==> config.mk <==
export PLATFORM = asap7
export DESIGN_NAME = trivium_ctrl_flat
export DESIGN_NICKNAME = d
export VERILOG_FILES = /design/src/rtl/trivium_ctrl_if.sv /design/src/rtl/trivium_ctrl.sv /design/src/flat_wrapper.sv
export SDC_FILE = /design/constraint.sdc
export NUM_CORES = 1
export LEC_CHECK = 0
export ABC_CLOCK_PERIOD_IN_PS = 210
export BUFFER_PORTS_ARGS = -buffer_cell BUFx4_ASAP7_75t_R
export CORE_ASPECT_RATIO = 1.4
export CORE_MARGIN = 1
export CORE_UTILIZATION = 55
export CORNER = BC
export CTS_BUF_LIST = BUFx4_ASAP7_75t_R
export DETAILED_ROUTE_END_ITERATION = 10
export PLACE_DENSITY = 0.82
export SYNTH_ARGS = -nofsm -noshare
export SYNTH_HDL_FRONTEND = slang
export SYNTH_SLANG_ARGS = --single-unit
==> constraint.sdc <==
# times in ps, capacitances in fF
create_clock -name clk -period 210 [get_ports clk]
set_input_delay 21 -clock clk [delete_from_list [all_inputs] [get_ports clk]]
set_output_delay 21 -clock clk [all_outputs]
set_load 2 [all_outputs]
==> src/rtl/trivium_ctrl_if.sv <==
// Byte-wide handshake bundle between trivium_ctrl and its neighbours:
// key/IV bytes arrive from the config path, and keystream bytes leave toward
// the encryption/FIFO logic.
interface trivium_ctrl_if;
  logic [7:0] cfg_data;
  logic       cfg_valid;
  logic       cfg_ready;
  logic [7:0] ks_byte;
  logic       ks_valid;
  logic       ks_read;

  // Controller side: takes config bytes, offers keystream bytes.
  modport slave (
    input  cfg_data, cfg_valid, ks_read,
    output cfg_ready, ks_byte, ks_valid
  );

  // Peer side: supplies config bytes, consumes keystream bytes.
  modport master (
    output cfg_data, cfg_valid, ks_read,
    input  cfg_ready, ks_byte, ks_valid
  );
endinterface

==> src/rtl/trivium_ctrl.sv <==
// Sequencer for the byte-parallel Trivium core: collects key and IV bytes,
// pulses the core load, runs the warm-up steps, then hands out keystream
// bytes one at a time over a valid/read handshake.
module trivium_ctrl #(
  parameter int unsigned KEY_BYTES    = 10,
  parameter int unsigned IV_BYTES     = 10,
  parameter int unsigned WARMUP_STEPS = 144
) (
  input  logic                   clk,
  input  logic                   rst,
  trivium_ctrl_if.slave          bus,
  input  logic                   cmd_rekey,
  output logic [8*KEY_BYTES-1:0] core_key,
  output logic [8*IV_BYTES-1:0]  core_iv,
  output logic                   core_load,
  output logic                   core_step,
  input  logic [7:0]             core_byte,
  output logic                   busy
);

  localparam int unsigned TOTAL_BYTES = KEY_BYTES + IV_BYTES;
  localparam int unsigned BCW         = $clog2(TOTAL_BYTES + 1);
  localparam int unsigned WCW         = $clog2(WARMUP_STEPS + 1);

  localparam logic [BCW-1:0] LAST_BYTE = BCW'(TOTAL_BYTES - 1);
  localparam logic [WCW-1:0] LAST_STEP = WCW'(WARMUP_STEPS - 1);

  typedef enum logic [2:0] {
    S_LOAD,
    S_INIT,
    S_WARMUP,
    S_READY,
    S_STEP
  } state_t;

  state_t                 state_q, state_d;
  logic [BCW-1:0]         byte_cnt;
  logic [WCW-1:0]         warm_cnt;
  logic [8*KEY_BYTES-1:0] key_q;
  logic [8*IV_BYTES-1:0]  iv_q;
  logic                   accept;

  // A rekey in the same cycle discards the presented byte.
  assign accept = (state_q == S_LOAD) && bus.cfg_valid && !cmd_rekey;

  // State register; reset and rekey both land in LOAD.
  // NOTE: sequential state uses non-blocking assignments so every flop samples
  // pre-edge values, independent of process evaluation order.
  always_ff @(posedge clk) begin
    if (rst) state_q <= S_LOAD;
    else     state_q <= state_d;
  end

  // Next-state decode; rekey overrides every other transition.
  // NOTE: state_d is defaulted first so no path through this block leaves it
  // unassigned, which would otherwise infer a latch.
  always_comb begin
    state_d = state_q;
    if (cmd_rekey) begin
      state_d = S_LOAD;
    end else begin
      unique case (state_q)
        S_LOAD:   if (bus.cfg_valid && byte_cnt == LAST_BYTE) state_d = S_INIT;
        S_INIT:   state_d = S_WARMUP;
        S_WARMUP: if (warm_cnt == LAST_STEP) state_d = S_READY;
        S_READY:  if (bus.ks_read) state_d = S_STEP;
        S_STEP:   state_d = S_READY;
        default:  state_d = S_LOAD;
      endcase
    end
  end

  // Byte capture: key bytes first, then IV bytes, little-endian by position.
  always_ff @(posedge clk) begin
    if (rst || cmd_rekey) begin
      byte_cnt <= '0;
      key_q    <= '0;
      iv_q     <= '0;
    end else if (accept) begin
      for (int k = 0; k < int'(KEY_BYTES); k++) begin
        if (byte_cnt == BCW'(k)) key_q[8*k +: 8] <= bus.cfg_data;
      end
      for (int j = 0; j < int'(IV_BYTES); j++) begin
        if (byte_cnt == BCW'(KEY_BYTES + j)) iv_q[8*j +: 8] <= bus.cfg_data;
      end
      byte_cnt <= byte_cnt + BCW'(1);
    end
  end

  // Warm-up step counter; held at zero outside WARMUP so each entry starts fresh.
  always_ff @(posedge clk) begin
    if (rst || state_q != S_WARMUP) warm_cnt <= '0;
    else                            warm_cnt <= warm_cnt + WCW'(1);
  end

  // Outputs decoded purely from the state register (plus the core's byte).
  always_comb begin
    bus.cfg_ready = 1'b0;
    bus.ks_valid  = 1'b0;
    bus.ks_byte   = 8'h00;
    core_load     = 1'b0;
    core_step     = 1'b0;
    busy          = 1'b1;
    unique case (state_q)
      S_LOAD:   bus.cfg_ready = 1'b1;
      S_INIT:   core_load     = 1'b1;
      S_WARMUP: core_step     = 1'b1;
      S_READY: begin
        bus.ks_valid = 1'b1;
        bus.ks_byte  = core_byte;
        busy         = 1'b0;
      end
      S_STEP:   core_step     = 1'b1;
      default:  bus.cfg_ready = 1'b0;
    endcase
  end

  assign core_key = key_q;
  assign core_iv  = iv_q;

endmodule

==> src/flat_wrapper.sv <==
// flat-port wrapper written by rule: the top's interface ports become plain ports
module trivium_ctrl_flat 
#(
  parameter int unsigned KEY_BYTES    = 10,
  parameter int unsigned IV_BYTES     = 10,
  parameter int unsigned WARMUP_STEPS = 144
)
  (clk, rst, cmd_rekey, core_key, core_iv, core_load, core_step, core_byte, busy, bus_cfg_data, bus_cfg_valid, bus_ks_read, bus_cfg_ready, bus_ks_byte, bus_ks_valid);
  trivium_ctrl_if bus_i ();
  input  logic clk;
  input  logic rst;
  input  logic cmd_rekey;
  output logic [8*KEY_BYTES-1:0] core_key;
  output logic [8*IV_BYTES-1:0] core_iv;
  output logic core_load;
  output logic core_step;
  input  logic [7:0] core_byte;
  output logic busy;
  input wire logic [$bits(bus_i.cfg_data)-1:0] bus_cfg_data;
  input wire logic [$bits(bus_i.cfg_valid)-1:0] bus_cfg_valid;
  input wire logic [$bits(bus_i.ks_read)-1:0] bus_ks_read;
  output wire logic [$bits(bus_i.cfg_ready)-1:0] bus_cfg_ready;
  output wire logic [$bits(bus_i.ks_byte)-1:0] bus_ks_byte;
  output wire logic [$bits(bus_i.ks_valid)-1:0] bus_ks_valid;
  assign bus_i.cfg_data = bus_cfg_data;
  assign bus_i.cfg_valid = bus_cfg_valid;
  assign bus_i.ks_read = bus_ks_read;
  assign bus_cfg_ready = bus_i.cfg_ready;
  assign bus_ks_byte = bus_i.ks_byte;
  assign bus_ks_valid = bus_i.ks_valid;
  trivium_ctrl #(.KEY_BYTES(KEY_BYTES), .IV_BYTES(IV_BYTES), .WARMUP_STEPS(WARMUP_STEPS)) u_core (.clk(clk), .rst(rst), .bus(bus_i), .cmd_rekey(cmd_rekey), .core_key(core_key), .core_iv(core_iv), .core_load(core_load), .core_step(core_step), .core_byte(core_byte), .busy(busy));
endmodule
**After elaboration in Yosys (flattened, before gate mapping)**

Cells that the tools add are included.

- Bits in registers: 176
- Output and inout bits: 173
- Logic and storage cells: 94
- Bits of input ports: 21

- $add $sub $neg: 2
- Equality and inequality tests: 28
- Reductions and logical operators: 31
- Multiplexer cells: 10

Operators with widths:

| kind | number |
|---|---|
| 5-bit by 4-bit == test with 1-bit output (second input constant) | 8 |
| 2-bit AND reduction | 20 |
| 5-bit by 3-bit == test with 1-bit output (second input constant) | 4 |
| 5-bit == test (second input constant) | 4 |
| 3-bit one-hot mux with 5 select lines | 1 |
| 5-bit by 2-bit == test with 1-bit output (second input constant) | 2 |
| 3-bit 2-to-1 mux | 3 |
| 8-bit by 1-bit adder with 8-bit output (second input constant) | 1 |
| 8-bit == test (second input constant) | 1 |
| 8-bit 2-to-1 mux | 1 |
| 3-bit by 2-bit == test with 1-bit output (second input constant) | 2 |
| 5-bit by 1-bit adder with 5-bit output (second input constant) | 1 |
| 5-bit by 1-bit == test with 1-bit output (second input constant) | 1 |
| 5-bit zero test | 1 |
| 1-bit 2-to-1 mux | 5 |
| 2-bit != test (second input constant) | 2 |
| 2-bit OR reduction | 2 |
| 3-bit by 1-bit == test with 1-bit output (second input constant) | 1 |
| 3-bit == test (second input constant) | 1 |
| 1-bit logical AND | 3 |
| 3-bit zero test | 1 |
| 3-bit by 2-bit != test with 1-bit output (second input constant) | 1 |
| 3-bit AND reduction | 1 |
| 1-bit logical OR | 2 |
| other kinds (2) | 2 |

**Longest topological paths before layout**

- Word-level depth: 4
- Mapped depth: 7
- Mapped depth without buffers: 5

**Worst setup path before layout**

Ideal clock, no wire load.

- Kind: flip-flop to flip-flop
- Start point: reg u_core.state_q[0]
- End point: reg u_core.iv_q[5], in the netlist u_core.core_iv[5]
- Cell stages (with the launch flop): 7
- Library setup time: 10.1 ps
- Data required time: 199.9 ps
- Path slack: 10.2 ps
- Buffers on the path: 1
- Period minus slack after synthesis: 199.8 ps
- Data arrival time: 189.7 ps
- Path through: DFFHQNx1 -> NAND3x2 -> INVx6 -> AND5x2 -> BUFx6f -> AO21x1 -> OA211x2

- Cells in the longest elaborated chain, start to end: 4

Ends and longest elaborated chain:

| element | RTL line | RTL |
|---|---|---|
| from (decl) | trivium_ctrl.sv:36 | `state_t state_q, state_d;` |
| from (signal assigned) | trivium_ctrl.sv:51 | `else state_q <= state_d;` |
| 3-bit zero test | trivium_ctrl.sv:44 | `assign accept = (state_q == S_LOAD) && bus.cfg_valid && !cmd_rekey;` |
| 1-bit logical AND (2 in series) | trivium_ctrl.sv:44 |  |
| 2-bit AND reduction (no line) | -- |  |
| to (signal, indexed assignment) | trivium_ctrl.sv:84 | `if (byte_cnt == BCW'(KEY_BYTES + j)) iv_q[8*j +: 8] <= bus.cfg_data;` |
| to (decl) | trivium_ctrl.sv:40 | `logic [8*IV_BYTES-1:0] iv_q;` |

No other way between the ends.
A chain may end at the register's enable or synchronous reset.

**Final worst setup path**

- Start point: reg u_core.state_q[2]
- End point: out bus_ks_byte[3]

- Cells in the longest elaborated chain, start to end: 2

Ends and longest elaborated chain:

| element | RTL line | RTL |
|---|---|---|
| 3-bit by 2-bit == test with 1-bit output | trivium_ctrl.sv:104 | `unique case (state_q)` |
| 8-bit 2-to-1 mux | trivium_ctrl.sv:104 |  |
| to (decl) | flat_wrapper.sv:23 | `output wire logic [$bits(bus_i.ks_byte)-1:0] bus_ks_byte;` |

No other way between the ends.

==> out/results.md <==
| Quantity | Value |
|---|---|
| Outcome | finished with violations |
| Failing checks | negative setup slack |
| Worst setup slack after placement | 3.56 ps |
| Number of iterations in the first detailed-routing pass | 4 |
| Synth Cell Area | 111 um2 |
| Worst hold slack across all endpoints | 3.15 ps |
| Tcrit/Tclk final | 102% |
| Final setup vio count | 8 |
| Time the final worst path needs with I/O delays and setup | 214 ps |
| Detailed-route via count | 8386 |
| Die Span Y | 18.8 um |
| Port bufs | 193 |
| Core Region | 197 um2 |
| Final setup slack of the worst path | -4.09 ps |
| DPL Wire Length | 1.72 mm |
| Most used standard cell by instance count after synthesis | DFFHQNx1 |
| Area of the die | 263 um2 |
| Number of DRC violations after detailed routing | 0 |
| Critical Path Sink | bus_ks_byte[3] |
| Master of the slowest instance on the critical path | DFFHQNx1 |
| XOR/XNOR Fraction of Synth Area | 0.580% |
| H-Tree Depth | 4 |
| Capturing element type of the critical path | primary output |
| Synth top area cells | DFFHQNx1 46%, OA211x2 16%, AO21x1 10%, INVx1 6.9%, BUFx2 3.6% |
| Relative contribution of combinational cells to total power | 5.2% |
| Seq pwr share | 59.7% |
| Wire length of the first global-routing pass | 3.90 mm |
| Critical path type | reg2out |
| Largest net degree at the start of global routing | 77 |
| Max capacitance violation total | 0 |
| Adder and majority gate portion of the synthesized area | 0% |
| Fraction of synthesis flops using an asynchronous set or reset pin | 0% |
| Area added between synthesis and finish | 23.9% |
| Top cells by count, synth | 176 x DFFHQNx1, 174 x INVx1, 152 x OA211x2 |
| Class of the tightest hold or removal check | in2reg |
| TritonCTS clock tree | built |
| Data arrival, critical path | 193 ps |
| Clk pin slew, worst setup/hold paths | 24 ps |
| Internal power contribution | 0.00155 W |
| Clock Root Buffer | BUFx4 |
| Net switching component of the power | 0.000562 W |
| Fin Clk Skew | 5.79 ps |
| Initial Utilization | 56.3% |
| Worst slew margin relative to its limit | 66.8% |
| CP max FO | 5 |
| M2 routed wirelength after detailed routing | 844 um |
| Power density over the cells | 15400 nW/um2 |
| Number of nets in the layout | 1065 |
| Proportion of layout cells with a drive suffix above 1 | 45.7% |
| Cell type with the largest total area after synthesis | DFFHQNx1 |
| Synthesized-area fraction occupied by ao, oa, aoi and oai cells | 27.0% |
| Hold violation total from the final report | 0 |
| Most common cell on crit path | INVx2 |
| Final Wtd Congestion | 0.532 |
| Min-Delay Startpoint | rst |
| Total clock buffers created by CTS | 17 |
| Width of the die | 14.0 um |
| Final global-route overflow total | 0 |
| FF-to-FF path depth | 7 |
| Data required time at the worst endpoint | 189 ps |
| Final count of pins violating max slew | 0 |
| Share of total power consumed by net switching | 26.6% |
| Iteration-0 DRC count of the detailed router | 200 |
| Critical path cell sequence | BUFx3 > INVx2 > OR3x2 > INVx2 > AND2x2 > BUFx6f |
| I/O Pins | 194 |
| Highest cell delay on the worst timing path | 42 ps |
| Final wirelength | 2.49 mm |
| Number of standard-cell rows in the floorplan | 61 |
| Max Fclk | 4670 MHz |
| Global Route Usage Sum | 11.6% |
| Routed via count divided by cell count | 7.11 |
| Share of synthesized area occupied by flip-flops and latches | 46.4% |
| Total of warnings raised by yosys | 1 |
| Dominant combinational cell family by area after synthesis | compound AO/OA/AOI/OAI gates |
| M3 wirelength from detailed routing | 1.30 mm |
| Register bit count reported by yosys | 176 |
| Synth top area share | 46.4% |
| Number of nets produced by synthesis | 879 |
| Leading register cell type out of synthesis | DFFHQNx1 |
| Insertion delay to the later sink of the worst-skew pair | 59 ps |
| Detail-routed net length per standard cell | 2.12 um |
| Worst setup path start | u_core.state_q[2] |
| # diodes | 0 |
| Worst vdd ir | 5660 uV |
| Unrepaired setup endpoints after global routing | true |
| Clock Tree Buf Depth | 2 |
| Vias in the first global route | 7764 |
| Simple logic cell fraction of the synthesized area | 13.1% |
| Post-synthesis instance total | 858 |
| Flop2flop setup slack | 6 ps |
| Post-synthesis area per instance | 0.129 um2 |
| Clock share of power | 35.1% |
| Worst r2r dst | u_core.core_key[73] |
| Worst Max-Slew Pin Slew | 106 ps |
| CTS sink cnt | 176 |
| Reg2reg start | u_core.state_q[0] |
| CP Launch Type | flip-flop |
| Unique masters post-synth | 30 |
| Static power due to leakage | 100 nW |
| Number of routed nets with antenna violations | 0 |
| Routed wl M4 | 260 um |
==> registers in the layout, indices dropped and copies added, names as in the netlist <==
signal and count:
u_core.byte_cnt 5, u_core.core_iv 80, u_core.core_key 80, u_core.state_q 3, u_core.warm_cnt 8
==> placed cells by master, fill, tap and decap left out, types with 2 or more instances in the layout <==
master,synthesis,final
NAND2x1,38,30
BUFx4,0,203
BUFx6f,12,17
OR3x2,2,2
CKINVDCx5p33,0,2
AND2x2,23,22
AND5x2,4,4
AND5x1,2,2
INVx3,0,2
AND4x1,6,6
NOR3x1,10,8
OR4x1,20,20
DFFHQNx1,176,174
OR2x2,5,5
DFFHQNx2,0,2
BUFx3,7,30
NOR2x1,4,3
NAND2x2,0,8
OR3x1,7,6
BUFx2,55,10
INVx1,174,172
OA211x2,152,152
AND3x1,12,12
AO21x1,131,131
XOR2x2,3,3
INVx6,1,2
OAI21x1,3,3
OR5x1,3,3
INVx2,0,5
INVx5,0,2
AOI21x1,2,2
INVx4,0,4
NOR3x2,0,2
==> worst max-delay path, delay by kind of cell (launching register included) <==
family	cells	cell delay (ps)
simple gates	2	45
buf+inv	4	46
flops	1	42
==> timing repair <==
item / CTS / global route
resized for setup: 19 / 15
setup buffers: 8 / 1
hold buffers: 7 / 3
cloned: 1 / 0
endpoints found under the hold margin: 15 / 6
pin swaps: 9 / 2
setup endpoints to repair: 9 / 104
==> worst min-delay path by stage <==
stage	slack (ps)	cells past startpoint	end
after detailed placement	45	2	u_core.state_q[2]
after CTS	0.4	2	u_core.core_iv[42]
final	3	3	u_core.state_q[0]
after floorplan	27	1	u_core.state_q[2]
after global placement	45	2	u_core.state_q[2]
after global routing	0.9	2	u_core.core_key[0]
==> layer usage <==
| metal | share of wire (%) | track usage [%] |
|---|---|---|
| M2 | 34 | 24.0 |
| M6 | 0 | 0 |
| M5 | 3.6 | 3.10 |
| M3 | 52 | 25.1 |
| M4 | 10 | 4.30 |
| M7 | 0 | 0 |
==> layout make-up <==
cell class,instances,area [um2]
inverter,175,7.76
tap,122,3.56
timing repair inverter,1,0.0583
clock buffer,18,1.84
timing repair buffer,242,24.7
sequential,176,51.4
clock inverter,14,1.90
multi-input combinational,431,45.9
fill,980,59.5
==> cell families after synthesis <==
family / Yosys count
AND/OR/NAND/NOR: 138
flip-flops: 176
buffers and inverters: 251
XOR/XNOR: 4
AO/OA/AOI/OAI: 289
==> per-stage QoR <==
| stage | std cells | util [%] | total power [W] | cell area (um2) | setup TNS, ps |
|---|---|---|---|---|---|
| 2_1_floorplan | 858 | - | 0.00139 | 111 | 0 |
| 3_3_place_gp | 1127 | 66.4 | 0.00141 | 131 | 0 |
| 3_5_place_dp | 1127 | 66.4 | 0.00142 | 131 | 0 |
| 4_1_cts | 1175 | 69.1 | 0.00211 | 136 | -12.4 |
| 5_1_grt | 1179 | 69.7 | 0.00215 | 137 | -84.6 |
| 6_report | 1179 | 69.7 | 0.00211 | 137 | -21.9 |
==> power groups by stage <==
stage,clock network [W],registers [W],logic (W)
global placement,0,0.00131,0.000103
finish,0.000740,0.00126,0.000109
detailed placement,0,0.00131,0.000103
CTS,0.000742,0.00126,0.000106
global route,0.000778,0.00126,0.000114
floorplan,0,0.00131,0.0000803
Power figures use the tool's default switching activity.
